### config.mk
export PLATFORM = ihp-sg13g2
export DESIGN_NAME = cluster_run_ctrl
export DESIGN_NICKNAME = d
export VERILOG_FILES = /design/src/rtl/cluster_run_ctrl.sv
export SDC_FILE = /design/constraint.sdc
export NUM_CORES = 1
export LEC_CHECK = 0
export ABC_AREA = 1
export BUFFER_PORTS_ARGS = -buffer_cell sg13g2_buf_2
export CAP_MARGIN = 25
export CORE_AREA = 18 18 89 92
export DETAILED_ROUTE_END_ITERATION = 8
export DIE_AREA = 0 0 107 110
export PLACE_DENSITY = 0.78
export SLEW_MARGIN = 5
export SYNTH_ARGS = -nofsm -noshare
export SYNTH_HDL_FRONTEND = slang
export SYNTH_SLANG_ARGS = --single-unit
### constraint.sdc
create_clock -name clk -period 1.3 [get_ports clk]
set_clock_uncertainty 0.05 [all_clocks]
set_input_delay 0.13 -clock clk [delete_from_list [all_inputs] [get_ports clk]]
set_output_delay 0.13 -clock clk [all_outputs]
set_load 0.005 [all_outputs]
### src/rtl/cluster_run_ctrl.sv
// Run sequencer for one GLB/router/PE pass: weight load, activation load, then NUM_ITER compute passes.
// Outputs are registered from the next state; the perf counters exist only with CLUSTER_RUN_PERF_CNT_EN defined.
module cluster_run_ctrl #(
    parameter int NUM_ITER   = 3,
    parameter int ITER_WIDTH = 4,
    parameter int GAP_CYCLES = 4,
    parameter int CNT_WIDTH  = 32
) (
    input  logic                  clk,
    input  logic                  reset,
    input  logic                  start_run,
    input  logic                  abort,
    input  logic                  load_done,
    input  logic                  compute_done,
    output logic                  load_spad_ctrl_wght,
    output logic                  load_spad_ctrl_iact,
    output logic                  pe_start,
    output logic                  busy,
    output logic                  run_done,
    output logic                  aborted,
    output logic [ITER_WIDTH-1:0] iter_idx,
    output logic [CNT_WIDTH-1:0]  total_cycles,
    output logic [CNT_WIDTH-1:0]  compute_cycles
);

    typedef enum logic [3:0] {
        IDLE, LD_W, WAIT_W, LD_A, WAIT_A, START_C, WAIT_C, GAP, DONE
    } state_t;

    localparam int GAP_W = (GAP_CYCLES > 1) ? $clog2(GAP_CYCLES) : 1;
    localparam logic [ITER_WIDTH-1:0] ITER_LAST = ITER_WIDTH'(NUM_ITER - 1);
    localparam logic [GAP_W-1:0] GAP_LAST = GAP_W'((GAP_CYCLES > 0) ? GAP_CYCLES - 1 : 0);

    if (NUM_ITER < 1) begin : g_bad_num_iter
        $error("cluster_run_ctrl: NUM_ITER must be >= 1");
    end
    if ((1 << ITER_WIDTH) <= NUM_ITER) begin : g_bad_iter_width
        $error("cluster_run_ctrl: ITER_WIDTH too narrow for NUM_ITER");
    end

    state_t                state, state_nxt;
    logic                  load_done_q, compute_done_q;
    logic                  ld_rise, cd_rise;
    logic                  run_start, abort_take;
    logic [ITER_WIDTH-1:0] iter_nxt;
    logic [GAP_W-1:0]      gap_cnt, gap_nxt;

    // Only fresh rising edges count, so a level left high by an earlier step never satisfies a wait.
    assign ld_rise    = load_done & ~load_done_q;
    assign cd_rise    = compute_done & ~compute_done_q;
    assign run_start  = (state == IDLE) & start_run & ~abort;
    assign abort_take = (state != IDLE) & abort;

    always_comb begin
        state_nxt = state;
        iter_nxt  = iter_idx;
        gap_nxt   = gap_cnt;
        if (abort_take) begin
            state_nxt = IDLE;
        end else begin
            case (state)
                IDLE: begin
                    if (run_start) begin
                        state_nxt = LD_W;
                        iter_nxt  = '0;
                    end
                end
                LD_W:    state_nxt = WAIT_W;
                WAIT_W:  if (ld_rise) state_nxt = LD_A;
                LD_A:    state_nxt = WAIT_A;
                WAIT_A:  if (ld_rise) state_nxt = START_C;
                START_C: state_nxt = WAIT_C;
                WAIT_C: begin
                    if (cd_rise) begin
                        if (iter_idx == ITER_LAST) begin
                            state_nxt = DONE;
                        end else if (GAP_CYCLES == 0) begin
                            state_nxt = START_C;
                            iter_nxt  = iter_idx + 1'b1;
                        end else begin
                            state_nxt = GAP;
                            gap_nxt   = '0;
                        end
                    end
                end
                GAP: begin
                    if (gap_cnt == GAP_LAST) begin
                        state_nxt = START_C;
                        iter_nxt  = iter_idx + 1'b1;
                    end else begin
                        gap_nxt = gap_cnt + 1'b1;
                    end
                end
                DONE:    state_nxt = IDLE;
                default: state_nxt = IDLE;
            endcase
        end
    end

    always_ff @(posedge clk or posedge reset) begin
        if (reset) begin
            state               <= IDLE;
            load_done_q         <= 1'b0;
            compute_done_q      <= 1'b0;
            iter_idx            <= '0;
            gap_cnt             <= '0;
            load_spad_ctrl_wght <= 1'b0;
            load_spad_ctrl_iact <= 1'b0;
            pe_start            <= 1'b0;
            busy                <= 1'b0;
            run_done            <= 1'b0;
            aborted             <= 1'b0;
        end else begin
            state               <= state_nxt;
            load_done_q         <= load_done;
            compute_done_q      <= compute_done;
            iter_idx            <= iter_nxt;
            gap_cnt             <= gap_nxt;
            load_spad_ctrl_wght <= (state_nxt == LD_W);
            load_spad_ctrl_iact <= (state_nxt == LD_A);
            pe_start            <= (state_nxt == START_C);
            busy                <= (state_nxt != IDLE);
            run_done            <= (state_nxt == DONE);
            aborted             <= abort_take;
        end
    end

`ifdef CLUSTER_RUN_PERF_CNT_EN
    logic in_compute;
    assign in_compute = (state == START_C) || (state == WAIT_C);

    // Saturating counters; they freeze once the FSM is back in IDLE.
    always_ff @(posedge clk or posedge reset) begin
        if (reset) begin
            total_cycles   <= '0;
            compute_cycles <= '0;
        end else if (run_start) begin
            total_cycles   <= '0;
            compute_cycles <= '0;
        end else if (state != IDLE) begin
            if (total_cycles != '1) total_cycles <= total_cycles + 1'b1;
            if (in_compute && (compute_cycles != '1)) compute_cycles <= compute_cycles + 1'b1;
        end
    end
`else
    assign total_cycles   = '0;
    assign compute_cycles = '0;
`endif

endmodule
---- Word-level counts from Yosys, hierarchy flattened ----
Cells that the tools add are included.
Widths: inputs -> output; s select.
storage, ports and cells
  input port bits ......................... 6
  register bits ........................... 18
cells by class
  add/sub/neg operators ................... 2
  mux-type cells .......................... 15
  eq/ne operators ......................... 18
  reductions and logical operators ........ 7
  bitwise gates (word level) .............. 9
operator list
  operator             count
  $mux 4               9
  $pmux 4 s8           1
  $eq 4x3->1 const B   5
  $eq 4x2->1 const B   4
  $ne 2x2->1 const B   5
  $eq 4x1->1 const B   2
  $pmux 4 s2           1
  $reduce_bool 4->1    2
  $mux 2               3
  $and 1x1->1          5
  $reduce_and 5->1     1
  $add 4x1->4 const B  1
  $eq 4x4->1 const B   1
  $logic_not 4->1      1
  $not 1->1            4
  $pmux 2 s2           1
  $reduce_and 4->1     1
  $reduce_bool 2->1    2
  $add 2x1->2 const B  1
  $eq 2x2->1 const B   1

---- Depth between registers and ports, before layout ----
Gate-level depths: netlist (run 1).
  depth after elaboration ................. 7
  mapped depth ............................ 10
  mapped depth without buffers ............ 10

---- Least setup slack after synthesis (run 1) ----
No wires, ideal clock.
  path kind ............................... register to register
  start ................................... register state[0]
  end ..................................... register gap_cnt[0]
  setup slack ............................. 343 ps
  cell stages (with the launch flop) ...... 10
  library setup time ...................... 119 ps
  arrival ................................. 788 ps
  clock period less this slack ............ 957 ps
  path through ............................ dfrbpq_1 -> nand2_2 -> inv_1 -> nand2_2 -> a21oi_2 -> nor2_2 -> nor3_2 -> inv_2 -> nand2_1 -> nand2_1
on the way
  longest elaborated chain between the ends .. 4
  elaborated cells between the ends (all ways) .. 11
  classes of those cells .................. 5 x eq/ne; 1 x mux; 2 x bitwise; 3 x reduce/logical
RTL lines
  what                                                      RTL line  source
  start, declared                                           41        state_t state, state_nxt;
  start signal, assigned                                    114       state <= state_nxt;
  branches (longest 4 deep; another with $reduce_and 5->1)  --
  end signal, assigned                                      118       gap_cnt <= gap_nxt;
  end, declared                                             46        logic [GAP_W-1:0] gap_cnt, gap_nxt;
Several ways; the timed one is not identified.
A chain may end at the register's enable or synchronous reset.

---- Worst setup path after layout (run 1) ----
  start ................................... input port compute_done
  end ..................................... register busy
on the way
  longest elaborated chain between the ends .. 5
RTL lines
  what                  RTL line  source
  start, declared       14        input logic compute_done,
  $and 1x1->1           50        assign cd_rise = compute_done & ~compute_done_q;
  $mux 4                74        if (cd_rise) begin
  $pmux 4 s8            61        case (state)
  $mux 4                58        if (abort_take) begin
  via state_nxt[1]      41
  $reduce_bool 4->1     122       busy <= (state_nxt != IDLE);
  end signal, assigned  122
  end, declared         18        output logic busy,
The timed path passes the listed nets, and every way through them passes these cells.

==> results of run 1 <==
==> worst max path at each step <==
stage	from	endpoint	slack [ns]	depth (start not counted)
after floorplan	state[0]$_DFF_PP0_	gap_cnt[0]$_DFFE_PP0P_	0.34	9
after global placement	state[0]$_DFF_PP0_	gap_cnt[0]$_DFFE_PP0P_	0.22	9
after detailed placement	state[0]$_DFF_PP0_	gap_cnt[1]$_DFFE_PP0P_	0.23	9
after CTS	compute_done	busy$_DFF_PP0_	0.16	10
after global routing	compute_done	busy$_DFF_PP0_	0.08	10
final	compute_done	busy$_DFF_PP0_	0.15	10
==> critical path, cell delays in order <==
cell,delay (ns)
sg13g2_dlygate4sd3_1,0.35
sg13g2_buf_2,0.07
sg13g2_inv_1,0.06
sg13g2_nor2_1,0.11
sg13g2_nand2_1,0.10
sg13g2_nand2_1,0.05
sg13g2_nand2_1,0.09
sg13g2_a21oi_1,0.12
sg13g2_nor2_1,0.06
sg13g2_nand2_1,0.03
==> per-layer routing <==
metal / part of all wire, % / GRT usage, %
Metal5: 0 / 0
Metal4: 2.3 / 0
Metal3: 51 / 9.03
Metal2: 47 / 10.9
==> stage by stage <==
stage          instances  area [um^2]  hold slack, ns  utilization, %  total power, W
6_report             206         2420           0.111            47.7         0.00161
5_1_grt              206         2420           0.104            47.7         0.00172
4_1_cts              206         2420           0.105            47.7         0.00162
3_5_place_dp         196         2300           0.180            45.3         0.00134
3_3_place_gp         196         2300           0.177            45.3         0.00134
2_1_floorplan        243         2610           0.112               -         0.00125
==> final cells by class <==
cell class | count | area (um^2) | area share, %
timing repair buffer | 19 | 183 | 7.58
sequential | 17 | 833 | 34.5
clock inverter | 3 | 16.3 | 0.676
inverter | 16 | 102 | 4.20
tie | 64 | 464 | 19.2
multi-input combinational | 82 | 746 | 30.9
clock buffer | 5 | 72.6 | 3.00
==> flip-flops by register name, indices dropped and copies added (netlist names) <==
name and flops:
load_spad_ctrl_wght 1, load_spad_ctrl_iact 1, run_done 1, state 3, compute_done_q 1, iter_idx 4
aborted 1, load_done_q 1, gap_cnt 2, busy 1, pe_start 1
==> cell families (layout without fill, tap and decap cells) <==
logic type,after synthesis,in the layout
AO/OA/AOI/OAI,19,19
flip-flops,17,17
other,1,64
AND/OR/NAND/NOR,62,62
XOR/XNOR,1,1
buffers and inverters,80,43
==> Yosys cell counts <==
library cell,n
sg13g2_inv_2,2
sg13g2_inv_4,2
sg13g2_nor2_1,12
sg13g2_nor2b_2,2
sg13g2_and2_1,1
sg13g2_nand2_2,5
sg13g2_a21oi_2,2
sg13g2_nand2b_1,2
sg13g2_tielo,1
sg13g2_a21oi_1,8
sg13g2_nor2_2,7
sg13g2_dfrbpq_1,17
sg13g2_buf_1,64
sg13g2_nand3_1,3
sg13g2_nor3_1,1
sg13g2_nand2_1,25
sg13g2_xor2_1,1
sg13g2_and3_1,1
sg13g2_nor3_2,2
sg13g2_o21ai_1,9
sg13g2_inv_1,12
sg13g2_nand2b_2,1
==> placed cells by master (no fill, tap or decap) <==
cell type and instances:
sg13g2_and2_1 1, sg13g2_and3_1 1, sg13g2_buf_1 2, sg13g2_nand2_1 25
sg13g2_nor2_2 7, sg13g2_dlygate4sd3_1 2, sg13g2_buf_2 15, sg13g2_nor3_2 2
sg13g2_inv_4 2, sg13g2_dfrbpq_1 17, sg13g2_nor2_1 12, sg13g2_a21oi_2 2
sg13g2_inv_2 2, sg13g2_nand2b_2 1, sg13g2_o21ai_1 9, sg13g2_xor2_1 1
sg13g2_inv_1 15, sg13g2_nand3_1 3, sg13g2_nand2_2 5, sg13g2_nand2b_1 2
sg13g2_tielo 64, sg13g2_nor3_1 1, sg13g2_a21oi_1 8, sg13g2_buf_4 5
sg13g2_nor2b_2 2
==> power by group <==
part | total (W) | switching [W] | internal [W]
logic | 0.000440 | 0.000273 | 0.000166
registers | 0.000898 | 0.0000512 | 0.000847
clock network | 0.000275 | 0.000126 | 0.000148
==> impl_metrics.prom, run 1 <==
# TYPE chip_impl_metric gauge
chip_impl_metric{name="grt_max_degree",unit=""} 9
chip_impl_info{name="critPathKind",value="input pin to flop"} 1
chip_impl_metric{name="synth-seq-area-share",unit="%"} 38.7
chip_impl_metric{name="post_synth_xor_area_fraction",unit="%"} 0.675
chip_impl_metric{name="timing.fmax",unit="GHz"} 0.872
chip_impl_metric{name="critical_path_arrival",unit="ns"} 1.17
chip_impl_metric{name="flow.area_growth_from_synthesis",unit="%"} 12.3
chip_impl_metric{name="wl_per_cell",unit="um"} 19.7
chip_impl_metric{name="final_net_count",unit=""} 211
chip_impl_info{name="hold_path_class",value="input pin to asynchronous set/reset pin"} 1
chip_impl_metric{name="antenna_cell_count",unit=""} 0
chip_impl_metric{name="first_global_vias",unit=""} 947
chip_impl_metric{name="period_needed",unit="ns"} 1.15
chip_impl_metric{name="avgSynthCellArea",unit="um^2"} 12.0
chip_impl_metric{name="rr_worst_depth",unit=""} 9
chip_impl_metric{name="first_pass_iters",unit=""} 4
chip_impl_metric{name="required_time_of_the_critical_path",unit="ns"} 1.32
chip_impl_metric{name="clockBufferDepth",unit=""} 2
chip_impl_metric{name="grt.total_usage",unit="%"} 4.95
chip_impl_metric{name="vias",unit=""} 883
chip_impl_metric{name="post_route_cells_drive_above_1_share",unit="%"} 20.9
chip_impl_metric{name="route.final.wire_length",unit="mm"} 4.06
chip_impl_metric{name="post_cts.repair.setup_buffers",unit=""} 0
chip_impl_metric{name="reg2reg_slack",unit="ns"} 0.23
chip_impl_metric{name="pin_count",unit=""} 80
chip_impl_metric{name="synth_top_area_share",unit="%"} 38.7
chip_impl_info{name="cts_tree",value="built"} 1
chip_impl_metric{name="post_synthesis_share_of_cell_area_spent_on_and_or_nand_and_nor_gates",unit="%"} 25.5
chip_impl_info{name="dominant_combinational_cell_family_by_area_after_synthesis",value="buffers and inverters"} 1
chip_impl_metric{name="die_w",unit="um"} 107
chip_impl_metric{name="maxSlewViolCount",unit=""} 0
chip_impl_metric{name="finalCritPeriodShare",unit="%"} 88.2
chip_impl_metric{name="overflow",unit=""} 0
chip_impl_metric{name="clk_latency",unit="ns"} 0.19
chip_impl_metric{name="postCtsHoldBufs",unit=""} 2
chip_impl_metric{name="drcViolationCount",unit=""} 0
chip_impl_metric{name="cts.sink_count",unit=""} 17
chip_impl_metric{name="first_pass_grt_wire_length",unit="mm"} 6.13
chip_impl_info{name="worst_r2r_endpoint",value="gap_cnt[0]$_DFFE_PP0P_"} 1
chip_impl_metric{name="finalHoldViolations",unit=""} 0
chip_impl_metric{name="static_leakage",unit="nW"} 171
chip_impl_metric{name="routabilityCongestion",unit=""} 0.584
chip_impl_metric{name="htreeDepth",unit=""} 2
chip_impl_metric{name="metal4_wirelength",unit="um"} 95
chip_impl_metric{name="synth-seq-cells",unit=""} 17
chip_impl_metric{name="powerDensity",unit="nW/um^2"} 667
chip_impl_info{name="ctsRootBufferMaster",value="sg13g2_buf_4"} 1
chip_impl_metric{name="relSlewSlack",unit="%"} 90.4
chip_impl_metric{name="taps",unit=""} 0
chip_impl_metric{name="synth_warnings",unit=""} 1
chip_impl_metric{name="dp_hpwl",unit="mm"} 3.46
chip_impl_metric{name="timing_worst_slew_pin_value",unit="ns"} 0.240
chip_impl_metric{name="drv_fanout",unit=""} 0
chip_impl_metric{name="worst_setup_hold_path_clk_slew",unit="ns"} 0.04
chip_impl_metric{name="floorplan.die_area",unit="um^2"} 11800
chip_impl_metric{name="ir_worst_vdd",unit="mV"} 5.35
chip_impl_metric{name="synth_cell_types",unit=""} 22
chip_impl_metric{name="preCtsSetupSlack",unit="ns"} 0.228
chip_impl_metric{name="setup_total_negative_slack",unit="ns"} 0
chip_impl_metric{name="critical_path_peak_fanout",unit=""} 4
chip_impl_metric{name="post_synth_inst_count",unit=""} 180
chip_impl_info{name="yosys.area.top_type",value="sg13g2_dfrbpq_1"} 1
chip_impl_metric{name="drc_violation_total_after_the_first_tritonroute_iteration",unit=""} 60
chip_impl_metric{name="setup_ws",unit="ns"} 0.154
chip_impl_metric{name="start_util",unit="%"} 42.5
chip_impl_metric{name="synth_compound_area_share",unit="%"} 8.52
chip_impl_metric{name="metal3_wirelength",unit="mm"} 2.07
chip_impl_info{name="critical_path.endpoint_type",value="flop"} 1
chip_impl_metric{name="total_core_area",unit="um^2"} 5070
chip_impl_metric{name="antenna_found_initial",unit=""} 0
chip_impl_metric{name="remaining_number_of_nets_flagged_by_the_antenna_check_after_routing",unit=""} 0
chip_impl_metric{name="drv_cap",unit=""} 0
chip_impl_info{name="crit-reg2reg-launch",value="state[0]$_DFF_PP0_"} 1
chip_impl_metric{name="rows",unit=""} 19
chip_impl_info{name="startpoint_kind_of_the_worst_setup_timing_path",value="input pin"} 1
chip_impl_metric{name="cts.repair.resized",unit=""} 0
chip_impl_metric{name="routedLengthmetal2",unit="mm"} 1.89
chip_impl_metric{name="syn-cell-area",unit="um^2"} 2150
chip_impl_info{name="outcome",value="completed"} 1
chip_impl_metric{name="place.port_buffers",unit=""} 15
chip_impl_metric{name="filler_cell_count",unit=""} 322
chip_impl_info{name="grt_setup_unrepaired",value="no"} 1
chip_impl_info{name="synth.area.top_cells",value="sg13g2_dfrbpq_1 39%, sg13g2_buf_1 22%, sg13g2_nand2_1 8.4%, sg13g2_nor2_1 4.0%, sg13g2_o21ai_1 3.8%"} 1
chip_impl_metric{name="die_height",unit="um"} 110
chip_impl_metric{name="detail_route.vias_per_cell",unit=""} 4.29
chip_impl_metric{name="synthMuxAreaShare",unit="%"} 0
chip_impl_metric{name="cts_inserted_buffers",unit=""} 5
chip_impl_metric{name="setup_violations",unit=""} 0
Power figures use the tool's default switching activity.
==> run 2: changes to the inputs <==
ABC_AREA = unset   (was 1)
CORE_AREA = 18 18 88 91   (was 18 18 89 92)
DIE_AREA = 0 0 106 109   (was 0 0 107 110)
PLACE_DENSITY = 0.79   (was 0.78)
==> run 2 against run 1 <==
Against the previous run:
- synthesized cell count is 11% lower
- first-iteration DRC count is 55% higher
- routed wire length is 2.6% higher
- via count is 5.9% lower
- die area is 1.8% lower
- critical path depth is 6 lower
- sequential power is 15% lower
- critical path type is now flop to flop
- critical endpoint is now pe_start$_DFF_PP0_
- largest cell class unchanged
- highest routed layer unchanged
==> impl_metrics.prom, run 2 <==
# TYPE chip_impl_metric gauge
chip_impl_metric{name="flow.area_growth_from_synthesis",unit="%"} 9.15
chip_impl_metric{name="rr_worst_depth",unit=""} 4
chip_impl_metric{name="static_leakage",unit="nW"} 174
chip_impl_metric{name="synth_cell_types",unit=""} 29
chip_impl_metric{name="finalHoldViolations",unit=""} 0
chip_impl_info{name="synth_flop_cell",value="sg13g2_dfrbpq_1"} 1
chip_impl_metric{name="critical_path_peak_fanout",unit=""} 8
chip_impl_metric{name="finalCritPeriodShare",unit="%"} 85.1
chip_impl_metric{name="required_time_of_the_critical_path",unit="ns"} 1.31
chip_impl_info{name="hold_path_class",value="input pin to flop"} 1
chip_impl_metric{name="setup_ws",unit="ns"} 0.193
chip_impl_metric{name="htreeDepth",unit=""} 2
chip_impl_info{name="synth.area.top_cells",value="sg13g2_dfrbpq_1 39%, sg13g2_buf_1 22%, sg13g2_a21oi_1 4.3%, sg13g2_a21o_1 3.6%, sg13g2_nor2_1 3.1%"} 1
chip_impl_metric{name="post_synth_inst_count",unit=""} 160
chip_impl_info{name="most-common-layout-cells",value="64 x sg13g2_tielo, 17 x sg13g2_dfrbpq_1, 15 x sg13g2_buf_2"} 1
chip_impl_metric{name="maxSlewViolCount",unit=""} 0
chip_impl_metric{name="cts_inserted_buffers",unit=""} 5
chip_impl_info{name="critical_path.endpoint_type",value="flop"} 1
chip_impl_info{name="startpoint_kind_of_the_worst_setup_timing_path",value="flop"} 1
chip_impl_metric{name="synth_top_area_share",unit="%"} 39.3
chip_impl_info{name="crit-reg2reg-launch",value="state[0]$_DFF_PP0_"} 1
chip_impl_metric{name="clockBufferDepth",unit=""} 2
chip_impl_info{name="reg_top3",value="iter_idx: 4 flops, state: 3 flops, gap_cnt: 2 flops"} 1
chip_impl_metric{name="route.final.wire_length",unit="mm"} 4.17
chip_impl_info{name="synth_cell_count_leaders",value="64 x sg13g2_buf_1, 17 x sg13g2_dfrbpq_1, 10 x sg13g2_a21oi_1"} 1
chip_impl_metric{name="timing.fmax",unit="GHz"} 0.903
chip_impl_metric{name="post_cts.repair.setup_buffers",unit=""} 0
chip_impl_info{name="yosys.area.top_type",value="sg13g2_dfrbpq_1"} 1
chip_impl_metric{name="drcViolationCount",unit=""} 0
chip_impl_metric{name="antenna_found_initial",unit=""} 0
chip_impl_metric{name="preCtsSetupSlack",unit="ns"} 0.206
chip_impl_metric{name="powerDensity",unit="nW/um^2"} 507
chip_impl_metric{name="reg2reg_slack",unit="ns"} 0.19
chip_impl_metric{name="largest_register_ffs",unit=""} 4
chip_impl_metric{name="syn-cell-area",unit="um^2"} 2120
chip_impl_info{name="critPathKind",value="flop to flop"} 1
chip_impl_metric{name="ir_worst_vdd",unit="mV"} 3.07
chip_impl_metric{name="timing_worst_slew_pin_value",unit="ns"} 0.216
chip_impl_info{name="yosysMostFrequentCell",value="sg13g2_buf_1"} 1
chip_impl_metric{name="grt.total_usage",unit="%"} 5.30
chip_impl_metric{name="start_util",unit="%"} 42.4
chip_impl_info{name="worst_r2r_endpoint",value="pe_start$_DFF_PP0_"} 1
chip_impl_info{name="ctsRootBufferMaster",value="sg13g2_buf_4"} 1
chip_impl_metric{name="place.port_buffers",unit=""} 15
chip_impl_metric{name="synth-seq-area-share",unit="%"} 39.3
chip_impl_info{name="final_common_cell",value="sg13g2_tielo"} 1
chip_impl_metric{name="cts.sink_count",unit=""} 17
chip_impl_metric{name="remaining_number_of_nets_flagged_by_the_antenna_check_after_routing",unit=""} 0
chip_impl_metric{name="vias",unit=""} 831
chip_impl_info{name="worst_hold_startpoint",value="abort"} 1
chip_impl_metric{name="clk_latency",unit="ns"} 0.19
chip_impl_info{name="outcome",value="completed"} 1
chip_impl_info{name="registers.top_by_ff_count",value="iter_idx"} 1
chip_impl_metric{name="period_needed",unit="ns"} 1.11
chip_impl_metric{name="synth-seq-cells",unit=""} 17
chip_impl_metric{name="relSlewSlack",unit="%"} 91.4
chip_impl_metric{name="post_route_cells_drive_above_1_share",unit="%"} 13.5
chip_impl_metric{name="taps",unit=""} 0
chip_impl_metric{name="floorplan.die_area",unit="um^2"} 11600
chip_impl_metric{name="setup_total_negative_slack",unit="ns"} 0
chip_impl_metric{name="overflow",unit=""} 0
chip_impl_metric{name="synth_warnings",unit=""} 1
chip_impl_metric{name="avgSynthCellArea",unit="um^2"} 13.3
chip_impl_metric{name="critical_path_arrival",unit="ns"} 1.12
chip_impl_metric{name="grt_max_degree",unit=""} 9
chip_impl_metric{name="drc_violation_total_after_the_first_tritonroute_iteration",unit=""} 93
chip_impl_metric{name="drv_cap",unit=""} 0
chip_impl_metric{name="routabilityCongestion",unit=""} 0.567
chip_impl_metric{name="first_pass_iters",unit=""} 4
chip_impl_metric{name="worst_setup_hold_path_clk_slew",unit="ns"} 0.04
chip_impl_metric{name="antenna_cell_count",unit=""} 0
chip_impl_metric{name="rows",unit=""} 19
chip_impl_info{name="cts_tree",value="built"} 1
chip_impl_metric{name="dp_hpwl",unit="mm"} 3.54
chip_impl_metric{name="detail_route.vias_per_cell",unit=""} 4.49
chip_impl_metric{name="pin_count",unit=""} 80
chip_impl_metric{name="die_w",unit="um"} 106
chip_impl_info{name="grt_setup_unrepaired",value="no"} 1
chip_impl_metric{name="drv_fanout",unit=""} 0
chip_impl_metric{name="wl_per_cell",unit="um"} 22.5
chip_impl_metric{name="first_global_vias",unit=""} 925
chip_impl_metric{name="hold_depth",unit=""} 2
chip_impl_metric{name="setup_violations",unit=""} 0
chip_impl_metric{name="final_net_count",unit=""} 190
chip_impl_metric{name="die_height",unit="um"} 109
chip_impl_metric{name="total_core_area",unit="um^2"} 5000
chip_impl_metric{name="first_pass_grt_wire_length",unit="mm"} 6.51
chip_impl_info{name="whs_endpoint",value="state[1]$_DFF_PP0_"} 1
==> run 2: worst max path at each step <==
stage                                  start                            end  slack (ns)  cells past startpoint
final                     state[0]$_DFF_PP0_             pe_start$_DFF_PP0_        0.19                      4
after global routing      state[1]$_DFF_PP0_             pe_start$_DFF_PP0_        0.06                      5
after CTS                 state[0]$_DFF_PP0_        iter_idx[3]$_DFFE_PP0P_        0.20                      4
after detailed placement  state[0]$_DFF_PP0_        iter_idx[3]$_DFFE_PP0P_        0.21                      4
after global placement    state[1]$_DFF_PP0_  load_spad_ctrl_iact$_DFF_PP0_        0.24                      5
after floorplan           state[2]$_DFF_PP0_        iter_idx[3]$_DFFE_PP0P_        0.30                      5
==> run 2: final cells by class <==
| cell class | count | area [um^2] |
|---|---|---|
| Fill cell | 314 | 2680 |
| Clock inverter | 3 | 16.3 |
| Multi-Input combinational cell | 68 | 691 |
| Tie cell | 64 | 464 |
| Clock buffer | 5 | 72.6 |
| Timing Repair Buffer | 22 | 205 |
| Inverter | 6 | 32.7 |
| Sequential cell | 17 | 833 |
==> run 2: cells by family after synthesis <==
family                    share of synthesized area, %
DFF                                               39.3
other                                            0.342
xor gates and xnor gates                          1.37
and+or+nand+nor                                   20.2
muxes                                            0.855
AOI/OAI and AO/OA                                 10.2
buffers and inverters                             27.8
==> run 2: stage by stage <==
stage	power, W	cell area [um^2]	hold WS, ns	util (%)	cells
3_5_place_dp	0.000900	2190	0.181	43.9	175
2_1_floorplan	0.000910	2580	0.112	-	223
4_1_cts	0.00117	2320	0.0839	46.3	185
6_report	0.00117	2320	0.0889	46.3	185
3_3_place_gp	0.000897	2190	0.179	43.9	175
5_1_grt	0.00124	2320	0.0946	46.3	185
==> run 2: worst max-delay path: stages, from the launching register on <==
cell and delay [ns]:
sg13g2_dfrbpq_1 0.25, sg13g2_nor3_1 0.14, sg13g2_and3_1 0.26, sg13g2_o21ai_1 0.18, sg13g2_a21oi_1 0.10
==> run 2: report_power, final <==
group	switching (W)	internal [W]	total, W
registers	0.0000169	0.000742	0.000759
clock network	0.000121	0.000148	0.000269
logic	0.0000914	0.0000550	0.000146
total	0.000229	0.000945	0.00117
==> run 2: what timing repair did <==
action,in CTS,in global routing
hold buffers,2,0
endpoints found under the setup margin,0,0
gates resized for setup,0,0
hold endpoints to repair,2,0
==> run 2: layer usage <==
| layer | track usage [%] | vias to the layer above | wire, um |
|---|---|---|---|
| Metal5 | 0 | - | 0 |
| Metal4 | 0.163 | 0 | 68 |
| Metal3 | 8.90 | 15 | 1920 |
| Metal2 | 12.5 | 358 | 2170 |
| Metal1 | - | 458 | - |
==> run 3: changes to the inputs <==
PLACE_DENSITY = 0.81   (was 0.79)
==> run 3 against run 2 <==
Against the previous run:
- clock power about the same
- power is 0.56% higher
- global-route usage barely moved
- combinational power is 5% higher
- first-iteration DRC count is 32% lower
- flip-flop and latch count unchanged
- critical path type unchanged
- critical endpoint unchanged
- largest power group unchanged
- highest routed layer unchanged
==> impl_metrics.prom, run 3 (same netlist as run 2, synthesis figures left out) <==
# TYPE chip_impl_metric gauge
chip_impl_info{name="outcome",value="completed"} 1
chip_impl_metric{name="die_w",unit="um"} 106
chip_impl_info{name="most-common-layout-cells",value="64 x sg13g2_tielo, 17 x sg13g2_dfrbpq_1, 15 x sg13g2_buf_2"} 1
chip_impl_info{name="cp_slowest_cell",value="sg13g2_and3_1"} 1
chip_impl_metric{name="taps",unit=""} 0
chip_impl_metric{name="die_height",unit="um"} 109
chip_impl_info{name="final_common_cell",value="sg13g2_tielo"} 1
chip_impl_metric{name="setup_violations",unit=""} 0
chip_impl_metric{name="overflow",unit=""} 0
chip_impl_metric{name="ir_worst_vdd",unit="mV"} 2.46
chip_impl_metric{name="first_global_vias",unit=""} 925
chip_impl_metric{name="floorplan.die_area",unit="um^2"} 11600
chip_impl_metric{name="finalHoldWorstSlack",unit="ns"} 0.0998
chip_impl_metric{name="flow.area_growth_from_synthesis",unit="%"} 9.67
chip_impl_metric{name="critical_path_peak_fanout",unit=""} 7
chip_impl_metric{name="cts_inserted_buffers",unit=""} 5
chip_impl_metric{name="drcViolationCount",unit=""} 0
chip_impl_metric{name="hold_depth",unit=""} 2
chip_impl_metric{name="required_time_of_the_critical_path",unit="ns"} 1.31
chip_impl_metric{name="relSlewSlack",unit="%"} 90.8
chip_impl_metric{name="pin_count",unit=""} 80
chip_impl_info{name="registers.top_by_ff_count",value="iter_idx"} 1
chip_impl_metric{name="post_route_cells_drive_above_1_share",unit="%"} 14.0
chip_impl_metric{name="metal3_wirelength",unit="mm"} 1.88
chip_impl_metric{name="antenna_found_initial",unit=""} 0
chip_impl_metric{name="place.port_buffers",unit=""} 15
chip_impl_metric{name="final_design_area_excluding_fillers",unit="um^2"} 2330
chip_impl_metric{name="maxSlewViolCount",unit=""} 0
chip_impl_metric{name="routabilityCongestion",unit=""} 0.552
chip_impl_metric{name="largest_register_ffs",unit=""} 4
chip_impl_metric{name="start_util",unit="%"} 42.4
chip_impl_metric{name="critical_path_arrival",unit="ns"} 1.10
chip_impl_metric{name="detail_route.vias_per_cell",unit=""} 4.58
chip_impl_info{name="cts_tree",value="built"} 1
chip_impl_metric{name="setup_total_negative_slack",unit="ns"} 0
chip_impl_metric{name="drv_fanout",unit=""} 0
chip_impl_metric{name="vias",unit=""} 851
chip_impl_metric{name="drc_violation_total_after_the_first_tritonroute_iteration",unit=""} 63
chip_impl_metric{name="rr_worst_depth",unit=""} 4
chip_impl_metric{name="timing.fmax",unit="GHz"} 0.917
chip_impl_metric{name="wl_per_cell",unit="um"} 22.4
chip_impl_metric{name="final_net_count",unit=""} 191
chip_impl_metric{name="finalCritPeriodShare",unit="%"} 83.9
chip_impl_info{name="whs_endpoint",value="run_done$_DFF_PP0_"} 1
chip_impl_metric{name="post_cts.repair.setup_buffers",unit=""} 0
chip_impl_metric{name="metal4_wirelength",unit="um"} 60
chip_impl_metric{name="remaining_number_of_nets_flagged_by_the_antenna_check_after_routing",unit=""} 0
chip_impl_metric{name="cts.sink_count",unit=""} 17
chip_impl_metric{name="htreeDepth",unit=""} 2
chip_impl_metric{name="static_leakage",unit="nW"} 173
chip_impl_metric{name="grt_max_degree",unit=""} 9
chip_impl_info{name="hold_path_class",value="input pin to flop"} 1
chip_impl_metric{name="antenna_cell_count",unit=""} 0
chip_impl_metric{name="grt.total_usage",unit="%"} 5.27
chip_impl_info{name="crit-reg2reg-launch",value="state[2]$_DFF_PP0_"} 1
chip_impl_metric{name="routedLengthmetal2",unit="mm"} 2.24
chip_impl_metric{name="total_core_area",unit="um^2"} 5000
chip_impl_info{name="worst_r2r_endpoint",value="pe_start$_DFF_PP0_"} 1
chip_impl_metric{name="rows",unit=""} 19
chip_impl_metric{name="first_pass_iters",unit=""} 4
chip_impl_metric{name="powerDensity",unit="nW/um^2"} 508
chip_impl_metric{name="finalHoldViolations",unit=""} 0
chip_impl_metric{name="dp_hpwl",unit="mm"} 3.52
chip_impl_metric{name="reg2reg_slack",unit="ns"} 0.21
chip_impl_info{name="startpoint_kind_of_the_worst_setup_timing_path",value="flop"} 1
chip_impl_metric{name="drv_cap",unit=""} 0
chip_impl_metric{name="period_needed",unit="ns"} 1.09
chip_impl_metric{name="clk_latency",unit="ns"} 0.18
chip_impl_metric{name="timing_worst_slew_pin_value",unit="ns"} 0.231
chip_impl_info{name="reg_top3",value="iter_idx: 4 flops, state: 3 flops, gap_cnt: 2 flops"} 1
chip_impl_metric{name="worst_setup_hold_path_clk_slew",unit="ns"} 0.04
chip_impl_info{name="worst_hold_startpoint",value="abort"} 1
chip_impl_info{name="critical_path.cell_chain",value="nor3_1 -> and3_1 -> o21ai_1 -> a21oi_1"} 1
chip_impl_metric{name="placed_area",unit="um^2"} 2200
chip_impl_metric{name="clockBufferDepth",unit=""} 2
chip_impl_metric{name="route.final.wire_length",unit="mm"} 4.17
chip_impl_info{name="critPathKind",value="flop to flop"} 1
chip_impl_metric{name="total_power",unit="W"} 0.00118
chip_impl_info{name="grt_setup_unrepaired",value="no"} 1
chip_impl_info{name="ctsRootBufferMaster",value="sg13g2_buf_4"} 1
chip_impl_metric{name="slowest_delay",unit="ns"} 0.25
chip_impl_metric{name="first_pass_grt_wire_length",unit="mm"} 6.47
chip_impl_info{name="critical_path.endpoint_type",value="flop"} 1
run 3: cell types whose count changed in the layout (fill, tap and decap cells not counted):
cell and delta:
sg13g2_buf_1 +1, sg13g2_nor2b_1 -1, sg13g2_nor2b_2 +1
run 3: what timing repair did:
action                                 4_1_cts  5_1_grt
gates resized for setup                      0        1
endpoints found under the hold margin        2        0
hold buffers                                 2        0
setup endpoints to repair                    0        1
run 3: how the worst max path moves through the flow:
stage | slack (ns) | from | depth (start not counted) | end
floorplan | 0.30 | state[2]$_DFF_PP0_ | 5 | iter_idx[3]$_DFFE_PP0P_
global placement | 0.25 | state[0]$_DFF_PP0_ | 5 | pe_start$_DFF_PP0_
detailed placement | 0.20 | iter_idx[1]$_DFFE_PP0P_ | 4 | busy$_DFF_PP0_
CTS | 0.16 | iter_idx[1]$_DFFE_PP0P_ | 4 | busy$_DFF_PP0_
global route | 0.08 | iter_idx[3]$_DFFE_PP0P_ | 4 | busy$_DFF_PP0_
finish | 0.21 | state[2]$_DFF_PP0_ | 4 | pe_start$_DFF_PP0_
run 3: power breakdown:
group | switching, W | internal (W) | total [W]
logic | 0.0000964 | 0.0000564 | 0.000153
clock network | 0.000124 | 0.000148 | 0.000272
registers | 0.0000142 | 0.000742 | 0.000756
total | 0.000235 | 0.000946 | 0.00118
run 3: final cells by class:
cell class | instances | area (um^2)
inverter | 6 | 32.7
timing repair buffer | 23 | 212
multi-input combinational | 68 | 695
tie | 64 | 464
clock inverter | 3 | 16.3
sequential | 17 | 833
clock buffer | 5 | 72.6
fill | 311 | 2670
run 3: routing by layer:
metal   vias to the layer above  track usage (%)  part of all wire, %
Metal2                      375             13.0                   54
Metal5                        -                0                    0
Metal4                        0                0                  1.4
Metal3                       14             8.52                   45
Metal1                      462                -                    -
run 3: through the flow:
step                worst slack, ns  utilization, %  instances
detailed placement            0.199            44.0        176
floorplan                     0.297               -        223
global placement              0.255            44.0        176
finish                        0.209            46.5        186
CTS                           0.162            46.5        186
global route                 0.0784            46.5        186
run 3: critical path: cells and delay by family, from the launching register on:
| family | cells | cell delay [ns] |
|---|---|---|
| AND/OR/NAND/NOR | 2 | 0.41 |
| AO/OA/AOI/OAI | 2 | 0.26 |
| flip-flops | 1 | 0.24 |
